--- config.mk ---
export PLATFORM = asap7
export DESIGN_NAME = fetch_ctrl
export DESIGN_NICKNAME = d
export VERILOG_FILES = /design/src/rtl/fetch_ctrl_pkg.sv /design/src/rtl/fetch_ctrl.sv
export SDC_FILE = /design/constraint.sdc
export NUM_CORES = 1
export LEC_CHECK = 0
export BUFFER_PORTS_ARGS = -buffer_cell BUFx4_ASAP7_75t_R
export CAP_MARGIN = 30
export CORE_MARGIN = 0.75
export CORE_UTILIZATION = 44
export CORNER = BC
export CTS_BUF_LIST = BUFx8_ASAP7_75t_R
export CTS_CLUSTER_SIZE = 25
export DETAILED_ROUTE_END_ITERATION = 7
export PLACE_DENSITY = 0.69
export SETUP_SLACK_MARGIN = 20.0
export SYNTH_ARGS = -nofsm -noshare
export SYNTH_HDL_FRONTEND = slang
export SYNTH_SLANG_ARGS = --single-unit
export TNS_END_PERCENT = 50
--- constraint.sdc ---
# times in ps, capacitances in fF
create_clock -name clk -period 258 [get_ports clk]
set_clock_uncertainty 20 [all_clocks]
set_input_delay 12.9 -clock clk [delete_from_list [all_inputs] [get_ports clk]]
set_output_delay 12.9 -clock clk [all_outputs]
set_load 2 [all_outputs]
--- src/rtl/fetch_ctrl_pkg.sv ---
// Fetch control shared types and codes.
// State encoding plus PC-mux and pop-capture codes.
package fetch_ctrl_pkg;

  typedef enum logic [2:0] {
    RUN,
    INT_PUSH_H,
    INT_PUSH_L,
    INT_JUMP,
    POP_H,
    POP_L,
    RET_JUMP
  } state_t;

  localparam logic [1:0] SEL_PC1  = 2'b00;
  localparam logic [1:0] SEL_RDST = 2'b01;
  localparam logic [1:0] SEL_ISR  = 2'b10;
  localparam logic [1:0] SEL_RET  = 2'b11;

  localparam logic [1:0] POP_NONE = 2'b00;
  localparam logic [1:0] POP_HI   = 2'b10;
  localparam logic [1:0] POP_LO   = 2'b11;

endpackage

--- src/rtl/fetch_ctrl.sv ---
// Fetch controller: PC mux, flush, interrupt
// entry push sequence and RET/RTI pop sequence.
module fetch_ctrl
  import fetch_ctrl_pkg::*;
#(
  parameter int POP_TIMEOUT = 15
) (
  input  logic       clk,
  input  logic       rst,
  input  logic       int_req,
  input  logic       branch_taken,
  input  logic       stall,
  input  logic       jmp_d,
  input  logic       ret_d,
  input  logic       rti_d,
  input  logic       pop_valid,
  output logic       pc_enb,
  output logic [1:0] jump_sel,
  output logic [1:0] pop_l_h,
  output logic       flush,
  output logic       push_req,
  output logic       push_hi,
  output logic       int_ack,
  output logic       int_mask,
  output logic       pop_fault
);

  localparam int CB = $clog2(POP_TIMEOUT + 1);
  localparam int CW = (CB > 4) ? CB : 4;
  localparam logic [CW-1:0] LIM =
    CW'(POP_TIMEOUT - 1);

  state_t          state;
  state_t          state_n;
  logic            is_rti;
  logic [CW-1:0]   cnt;
  logic            in_pop;
  logic            timeout;
  logic            int_go;
  logic            ret_go;
  logic            ret_start;

  assign in_pop  = (state == POP_H) ||
                   (state == POP_L);
  assign timeout = in_pop && !pop_valid &&
                   (cnt == LIM);
  assign int_go  = int_req && !int_mask;
  assign ret_go  = ret_d || rti_d;

  assign ret_start = (state == RUN) &&
                     !branch_taken &&
                     !stall && !int_go &&
                     ret_go;

  // State register
  always_ff @(posedge clk or negedge rst) begin
    if (!rst) begin
      state <= RUN;
    end else begin
      state <= state_n;
    end
  end

  // Interrupt mask, RTI flag and pop timeout counter
  always_ff @(posedge clk or negedge rst) begin
    if (!rst) begin
      int_mask <= 1'b0;
      is_rti   <= 1'b0;
      cnt      <= '0;
    end else begin
      if (state == INT_JUMP) begin
        int_mask <= 1'b1;
      end else if (state == RET_JUMP && is_rti) begin
        int_mask <= 1'b0;
      end
      if (ret_start) begin
        is_rti <= rti_d;
      end
      if (!in_pop || pop_valid) begin
        cnt <= '0;
      end else if (cnt != '1) begin
        cnt <= cnt + 1'b1;
      end
    end
  end

  // Next-state decode
  always_comb begin
    state_n = state;
    unique case (state)
      RUN: begin
        if (branch_taken || stall) begin
          state_n = RUN;
        end else if (int_go) begin
          state_n = INT_PUSH_H;
        end else if (ret_go) begin
          state_n = POP_H;
        end
      end
      INT_PUSH_H: state_n = INT_PUSH_L;
      INT_PUSH_L: state_n = INT_JUMP;
      INT_JUMP:   state_n = RUN;
      POP_H: begin
        if (branch_taken) begin
          state_n = RUN;
        end else if (pop_valid) begin
          state_n = POP_L;
        end else if (timeout) begin
          state_n = RUN;
        end
      end
      POP_L: begin
        if (branch_taken) begin
          state_n = RUN;
        end else if (pop_valid) begin
          state_n = RET_JUMP;
        end else if (timeout) begin
          state_n = RUN;
        end
      end
      RET_JUMP:   state_n = RUN;
      default:    state_n = RUN;
    endcase
  end

  // Output decode from state and current inputs
  always_comb begin
    pc_enb    = 1'b0;
    jump_sel  = SEL_PC1;
    pop_l_h   = POP_NONE;
    flush     = 1'b1;
    push_req  = 1'b0;
    push_hi   = 1'b0;
    int_ack   = 1'b0;
    pop_fault = 1'b0;
    unique case (state)
      RUN: begin
        if (branch_taken) begin
          pc_enb = 1'b1;
          flush  = 1'b0;
        end else if (stall) begin
          flush  = 1'b0;
        end else if (int_go || ret_go) begin
          pc_enb = 1'b0;
        end else if (jmp_d) begin
          pc_enb   = 1'b1;
          jump_sel = SEL_RDST;
        end else begin
          pc_enb = 1'b1;
          flush  = 1'b0;
        end
      end
      INT_PUSH_H: begin
        push_req = 1'b1;
        push_hi  = 1'b1;
      end
      INT_PUSH_L: begin
        push_req = 1'b1;
      end
      INT_JUMP: begin
        pc_enb   = 1'b1;
        jump_sel = SEL_ISR;
        int_ack  = 1'b1;
      end
      POP_H, POP_L: begin
        if (branch_taken) begin
          pc_enb = 1'b1;
          flush  = 1'b0;
        end else if (pop_valid) begin
          pop_l_h = (state == POP_H) ?
                    POP_HI : POP_LO;
        end else if (timeout) begin
          pop_fault = 1'b1;
        end
      end
      RET_JUMP: begin
        pc_enb   = 1'b1;
        jump_sel = SEL_RET;
      end
      default: begin
        pc_enb = 1'b0;
      end
    endcase
    if (!rst) begin
      pc_enb    = 1'b0;
      jump_sel  = SEL_PC1;
      pop_l_h   = POP_NONE;
      flush     = 1'b1;
      push_req  = 1'b0;
      push_hi   = 1'b0;
      int_ack   = 1'b0;
      pop_fault = 1'b0;
    end
  end

endmodule

; Word level (Yosys, flattened, before mapping)
; Cells that the tools add are included.
[op_classes]
n_addsub = 1
eq_ne = 9
mux = 48
n_reduce_logical = 25
[op_table]
columns = op, n
row1 = $mux 1, 29
row2 = $mux 3, 8
row3 = $pmux 3 s5, 1
row4 = $mux 2, 5
row5 = $eq 3x3->1 const B, 3
row6 = $logic_and 1x1->1, 8
row7 = $mux 4, 2
row8 = $eq 3x2->1 const B, 2
row9 = $logic_not 1->1, 6
row10 = $pmux 2 s3, 1
row11 = $reduce_or 2->1, 3
row12 = $logic_or 1x1->1, 5
row13 = $add 4x1->4 const B, 1
row14 = $eq 4x4->1 const B, 1
row15 = $ne 4x3->1 const B, 1
row16 = $ne 4x4->1 const B, 1
row17 = $reduce_bool 2->1, 2
row18 = $eq 3x1->1 const B, 1
row19 = $logic_not 3->1, 1
row20 = $pmux 1 s3, 1
row21 = $pmux 1 s2, 1
[totals]
reg_bits = 9
input_bits = 9
output_inout_bits = 11
word_cells = 87

; Logic depth before layout (Yosys ltp)
; Gate-level depths: netlist of run 1.
[logic_depth]
depth_word = 9
mapped_depth = 4
mapped_depth_nobuf = 4

; Worst setup path after synthesis of run 1
; Ideal clock, no wire load.
[synth_timing]
kind = register -> output
startpoint = register cnt[2]
endpoint = output pop_fault
arrival_time_ps = 130.4
required_time_ps = 225.1
setup_slack_ps = 94.7
path_stages_with_launch = 5
path_buffers = 0
path_cell_list = DFFASRHQNx1 -> OR3x1 -> OR2x2 -> INVx1 -> AND4x1
[synth_via]
elab_chain_cells = 7
[synth_lines]
columns = element, line
row1 = from (decl), fetch_ctrl.sv:36  ; logic [CW-1:0] cnt;
row2 = from (signal assigned), fetch_ctrl.sv:82  ; cnt <= cnt + 1'b1;
row3 = $eq 4x4->1, fetch_ctrl.sv:46  ; (cnt == LIM);
row4 = $logic_and 1x1->1, fetch_ctrl.sv:45  ; assign timeout = in_pop && !pop_valid &&
row5 = $mux 1, fetch_ctrl.sv:172  ; end else if (timeout) begin
row6 = $mux 1, fetch_ctrl.sv:169  ; end else if (pop_valid) begin
row7 = $mux 1, fetch_ctrl.sv:166  ; if (branch_taken) begin
row8 = $mux 1, fetch_ctrl.sv:136  ; unique case (state)
row9 = $mux 1, fetch_ctrl.sv:184  ; if (!rst) begin
row10 = to (decl), fetch_ctrl.sv:25  ; output logic pop_fault
; Every way passes these cells.

; Worst setup path in the final report of run 1
[layout_timing]
startpoint = register state[0]
endpoint = output jump_sel[0]
[layout_via]
elab_chain_cells = 3
word_cells_on_any_way = 5
classes_between = eq/ne (2) / mux (2) / reduce/logical (1)
[layout_lines]
columns = element, line
row1 = from (decl), fetch_ctrl.sv:33  ; state_t state;
row2 = from (signal assigned), fetch_ctrl.sv:60  ; state <= state_n;
row3 = $eq 3x3->1 (tied with other cells), fetch_ctrl.sv:136
row4 = $pmux 2 s3 (*), fetch_ctrl.sv:136
row5 = $mux 2 (*), fetch_ctrl.sv:184
row6 = to (decl), fetch_ctrl.sv:18  ; output logic [1:0] jump_sel,
; Mark *: on every way between the ends. The rest lies on a longest branch, timed or not.

==> results of run 1 <==
[worst paths after layout]
| check | depth (start not counted) | end | slack, ps |
|---|---|---|---|
| worst max-delay path | 4 | jump_sel[0] | 32 |
| worst min register to register | 1 | cnt[3] | 26 |
| max in group asynchronous | 4 | cnt[1] | 199 |
| min in group asynchronous | 4 | cnt[3] | 7 |
| worst max register to register | 4 | state[2] | 75 |
| worst min-delay path | 4 | cnt[2] | 3 |
[sequential cells by signal, indices dropped and copies added (netlist names)]
| signal | flops |
|---|---|
| int_mask | 1 |
| state | 3 |
| is_rti | 1 |
| cnt | 4 |
[critical path: stages, from the launching register on]
cell and delay (ps):
DFFASRHQNx1 64, AND5x2 32, AO33x2 31, AND2x4 13, BUFx4 18
[cells in the final DEF (no fill, tap or decap), types with 3 or more instances in the layout]
cell,Yosys,routed
BUFx4,0,19
INVx1,12,13
DFFASRHQNx1,9,9
TIEHIx1,1,9
AND3x1,8,8
BUFx2,1,8
OR3x1,7,7
AND4x1,6,6
OA21x2,6,6
BUFx3,1,6
AND2x2,4,4
AO21x1,4,4
NAND2x1,3,3
AOI21x1,3,3
BUFx8,0,3
[per-stage QoR]
| step | hold WS [ps] | cell area [sq um] | power [uW] |
|---|---|---|---|
| after floorplan | -24.00 | 10.76 | 207.4 |
| after global placement | 2.309 | 13.27 | 231.8 |
| after detailed placement | 2.311 | 13.27 | 232.7 |
| after CTS | 2.097 | 14.59 | 316.5 |
| after global routing | 3.887 | 14.94 | 346.0 |
| final | 2.885 | 14.94 | 332.5 |
[power by group]
group / leakage, uW / switching [uW] / internal, uW
Sequential: 0.000957 / 16.7 / 57.6
Combinational: 0.00720 / 76.8 / 108
Clock: 0.000473 / 19.8 / 53.2
Total: 0.00863 / 113 / 219
[logic make-up (layout without fill, tap and decap cells)]
group / Yosys count / in the layout / share of synthesized area (%)
AND/OR/NAND/NOR: 37 / 37 / 35.57
buffers and inverters: 18 / 51 / 10.22
AO/OA/AOI/OAI: 17 / 17 / 17.93
flip-flops: 9 / 9 / 32.77
XOR/XNOR: 2 / 2 / 3.081
other: 1 / 9 / 0.4202
[final cells by class]
| cell class | count | area [sq um] |
|---|---|---|
| Multi-Input combinational cell | 56 | 5.890 |
| Timing Repair Buffer | 33 | 3.047 |
| Clock inverter | 1 | 0.04374 |
| Inverter | 14 | 0.6415 |
| Fill cell | 122 | 7.115 |
| Tie cell | 9 | 0.3937 |
| Sequential cell | 9 | 3.412 |
| Tap cell | 34 | 0.9914 |
| Clock buffer | 3 | 0.5249 |
[metal layers]
metal  vias up  global-route usage (%)  wire [um]
M1         363                       -          -
M2         469                   14.14         69
M3          64                   12.37         97
M4          15                   3.498         26
M5           0                   2.982          8
M6           0                       0          0
M7           -                       0          0
[timing repair]
item	4_1_cts	5_1_grt
pin swaps	0	0
hold endpoints to repair	11	0
setup buffers	2	4
setup endpoints to repair	3	1
hold buffers	8	0
==> results.py, run 1 <==
metrics = {
    "route": {
        "first_iter_violations": 22,
        "viasPerCell": 5.730,
        "num_vias": 911,
        "drt_pass1_iterations": 2,
        "post-route-drc-count": 0,
        "routedWlPerCell_um": 1.264,
        "wl_um": 201,
        "ant_nets": 0,
    },
    "synthesis": {
        "yosys.area.top_type": "DFFASRHQNx1",
        "synth_top_area_share_pct": 32.77,
        "ys.flop_type": "DFFASRHQNx1",
        "synth_most_common_cell": "INVx1",
        "synthCells": 84,
        "syn_avg_cell_area_sq_um": 0.1239,
        "synthTopCellsByArea": "DFFASRHQNx1, AND3x1, AND4x1",
        "ys_seq_elements": 9,
        "syn-cell-area_sq_um": 10.41,
        "yosys_warnings": 1,
        "synth.distinct_cells": 28,
        "synth_commonest_cells": "INVx1, DFFASRHQNx1, AND3x1",
        "async_flop_share_pct": 100.0,
        "ys_seq_area_share_pct": 32.77,
    },
    "timing": {
        "setup_slack_ps": 32.07,
        "min_period_over_period_pct": 87.57,
        "fin_crit_ps": 225.9,
        "hold_viol": 0,
        "rsz0062_at_grt": "no",
        "clock.fmax_ghz": 4.426,
        "slew-limit-headroom_pct": 80.87,
        "timing.setup.tns_ps": 0,
        "slew_violations": 0,
        "setup_violations": 0,
        "tightest_slew_ps": 61.20,
    },
    "floorplanning": {
        "start_util_pct": 47.19,
        "core_area_sq_um": 22.06,
        "die_y_um": 6.364,
        "die_area_sq_um": 40.50,
        "core.rowCount": 17,
        "die-width_um": 6.364,
        "io_pins": 20,
    },
    "clock_tree": {
        "cts-root-buf": "BUFx8",
        "clk_latency_ps": 32,
        "clock_path_buffers": 2,
        "cts-buffers-inserted": 3,
        "htree_levels": 1,
        "cts_resized": 0,
        "cts_tree": "built",
        "cts_sinks": 9,
        "path_clk_slew_ps": 8,
    },
    "global_route": {
        "grt_usage_pct": 6.698,
        "grt_max_degree": 12,
        "grt_pass1_vias": 826,
        "grt_pass1_wl_um": 343,
        "grt_overflow": 0,
    },
    "cells_and_area": {
        "drive_gt1_share_pct": 46.40,
        "layout.cells.non_filler": 159,
        "syn2layout_area_growth_pct": 43.56,
        "final_util_pct": 67.75,
        "nets": 135,
        "antenna-diode-count": 0,
    },
    "hold_path": {
        "hp-start": "pop_valid",
        "hold_class": "in2reg",
    },
    "run_status": {
        "outcome": "finished, final reports clean",
    },
    "setup_path": {
        "crit_path_end_kind": "output pin",
        "arrival_ps": 193,
        "worstPathRequired_ps": 225,
        "cp-start-kind": "flip-flop",
        "rr_startpoint": "state[0]",
        "critPathKind": "reg2out",
        "cp_max_fo": 9,
        "startpoint": "state[0]",
    },
    "place": {
        "port_buffers": 19,
        "pre_cts_ws_ps": 51.45,
        "dp_cells": 141,
        "gp_congestion": 0.4926,
        "dpl.hpwl_um": 149.5,
    },
    "power": {
        "power.density_nw_per_um2": 22250,
        "ir_drop_mv": 7.669,
        "leakage_uw": 0.008628,
    },
    "job": {
        "cap_viol_max_count": 0,
    },
}
No activity file was read; power rests on OpenSTA's default activity.
==> run 2, diff against run 1 <==
--- a/config.mk
+++ b/config.mk
@@ -7,3 +7,2 @@
 export LEC_CHECK = 0
-export BUFFER_PORTS_ARGS = -buffer_cell BUFx4_ASAP7_75t_R
 export CAP_MARGIN = 30
@@ -15,3 +14,3 @@
 export DETAILED_ROUTE_END_ITERATION = 7
-export PLACE_DENSITY = 0.69
+export DONT_BUFFER_PORTS = 1
 export SETUP_SLACK_MARGIN = 20.0
==> constraint.sdc (replaced) <==
# times in ps, capacitances in fF
create_clock -name clk -period 258 [get_ports clk]
set_clock_uncertainty 20 [all_clocks]
set_input_delay 77.4 -clock clk [delete_from_list [all_inputs] [get_ports clk]]
set_output_delay 77.4 -clock clk [all_outputs]
set_load 2 [all_outputs]
==> results.py, run 2 (synthesized netlist as in run 1, its figures left out) <==
metrics = {
    "run_status": {
        "outcome": "finished with violations",
        "violations": "setup timing",
    },
    "route": {
        "drt_pass1_iterations": 2,
        "routedWlPerCell_um": 1.479,
        "wl_m2_um": 81,
        "wl_m3_um": 95,
        "first_iter_violations": 21,
        "ant_nets": 0,
        "post-route-drc-count": 0,
        "wl_m4_um": 21,
        "viasPerCell": 6.129,
        "num_vias": 858,
        "wl_um": 207,
    },
    "global_route": {
        "grt_pass1_wl_um": 348,
        "grt_pass1_vias": 792,
        "grt_overflow": 0,
        "grt_usage_pct": 6.661,
        "grt_max_degree": 19,
    },
    "cells_and_area": {
        "antenna-diode-count": 0,
        "drive_gt1_share_pct": 42.45,
        "seq_area_sq_um": 3.412,
        "top_register": "cnt",
        "biggestRegsByFlops": "cnt x4, state x3",
        "largest_reg_flops": 4,
        "final_cell_mix": "BUFx3, INVx1, DFFASRHQNx1, TIEHIx1, OR3x1",
        "syn2layout_area_growth_pct": 33.34,
        "layout.cells.non_filler": 140,
        "final.fill_count": 137,
        "nets": 116,
        "mostFrequentLayoutCell": "BUFx3",
        "multiInputGateArea_sq_um": 6.415,
    },
    "power": {
        "pwr-share-clk_pct": 22.8,
        "ir_drop_mv": 9.002,
        "p_int_uw": 211.6,
        "pwr-share-comb_pct": 55.8,
        "sequentialPowerShare_pct": 21.4,
        "switching_power_uw": 115.1,
        "power.density_nw_per_um2": 23540,
        "leakage_uw": 0.008400,
        "swShare_pct": 35.23,
    },
    "setup_path": {
        "critPathKind": "reg2out",
        "critical-path-top-delay-family": "simple AND/OR/NAND/NOR gates",
        "crit_path_end_kind": "output pin",
        "cp-start-kind": "flip-flop",
        "path_cells": "INVx2, AND3x4, AND3x4, AND2x4",
        "cpPeakStageDelay_ps": 54,
        "cp_common_cell": "AND3x4",
        "r2r_slack_ps": 86,
        "crit_slowest_cell": "DFFASRHQNx1",
        "arrival_ps": 165,
        "worstPathRequired_ps": 161,
        "path_buf_inv": 1,
        "cp_max_fo": 6,
    },
    "place": {
        "dpl.hpwl_um": 149.1,
        "dp_cells": 130,
        "pre_cts_ws_ps": 4.433,
        "gp_congestion": 0.5172,
        "port_buffers": 0,
    },
    "timing": {
        "min_period_over_period_pct": 101.8,
        "tightest_slew_ps": 44.20,
        "hold_viol": 0,
        "rsz0062_at_grt": "yes",
        "setup_slack_ps": -4.761,
        "slew_violations": 0,
        "fin_crit_ps": 262.8,
        "clock.fmax_ghz": 3.806,
        "slew-limit-headroom_pct": 86.19,
        "setup_violations": 4,
    },
    "clock_tree": {
        "cts_sinks": 9,
        "cts-root-buf": "BUFx8",
        "clk_latency_ps": 32,
        "clock_path_buffers": 2,
        "cts_tree": "built",
        "path_clk_slew_ps": 9,
        "htree_levels": 1,
        "cts-buffers-inserted": 3,
    },
    "floorplanning": {
        "io_pins": 20,
        "core.rowCount": 17,
        "die_y_um": 6.364,
        "core_area_sq_um": 22.06,
        "die_area_sq_um": 40.50,
        "die-width_um": 6.364,
        "start_util_pct": 47.19,
    },
    "job": {
        "cap_viol_max_count": 0,
    },
    "hold_path": {
        "hold_class": "in2async",
    },
}
run 2: power by group through the flow:
stage	registers [uW]	logic, uW	clock network (uW)
2_1_floorplan	68.2	140	0
3_3_place_gp	79.6	141	0
3_5_place_dp	79.5	141	0
4_1_cts	70.3	176	75.6
5_1_grt	71.0	191	77.7
6_report	69.9	182	74.5
run 2: final timing paths:
kind                            startpoint          to  depth (start not counted)
worst max-delay path              state[2]  pop_l_h[0]                          4
worst min-delay path                   rst      is_rti                          0
worst max register to register    state[2]    state[0]                          4
worst min register to register      cnt[1]      cnt[0]                          2
max in group asynchronous              rst    state[1]                          0
min in group clk                     rti_d      is_rti                          1
run 2: final cells by class:
type	instances	share of cell area, %
clock buffers	3	3.782
clock inverters	1	0.3151
inverters	14	5.462
multi-input cells	56	46.22
flip-flops and latches	9	24.58
well taps	34	7.143
tie cells	9	2.836
repair buffers	14	9.664
run 2: routing by layer:
layer  up-vias  GRT usage [%]  part of all wire [%]
M7           -              0                     0
M6           0              0                     0
M5           0          1.810                   4.3
M4          17          3.189                    10
M3          55          12.37                    46
M2         461          15.24                    39
M1         325              -                     -
run 2: metrics by stage:
stage / TNS (ps) / power, uW / hold WS [ps] / utilization [%] / area [sq um]
2_1_floorplan: 0 / 207.8 / 23.46 / - / 10.86
3_3_place_gp: 0 / 220.6 / 26.43 / 54.99 / 12.13
3_5_place_dp: 0 / 220.3 / 26.32 / 54.99 / 12.13
4_1_cts: -6.271 / 321.6 / 6.762 / 61.86 / 13.65
5_1_grt: -29.47 / 339.3 / 6.186 / 62.92 / 13.88
6_report: -9.671 / 326.8 / 6.590 / 62.92 / 13.88
run 2: repair_timing:
action                     4_1_cts  5_1_grt
resized for setup                7        2
setup buffers                    6        0
setup endpoints to repair       10       10
hold buffers                     0        0
pin swaps                       10        7
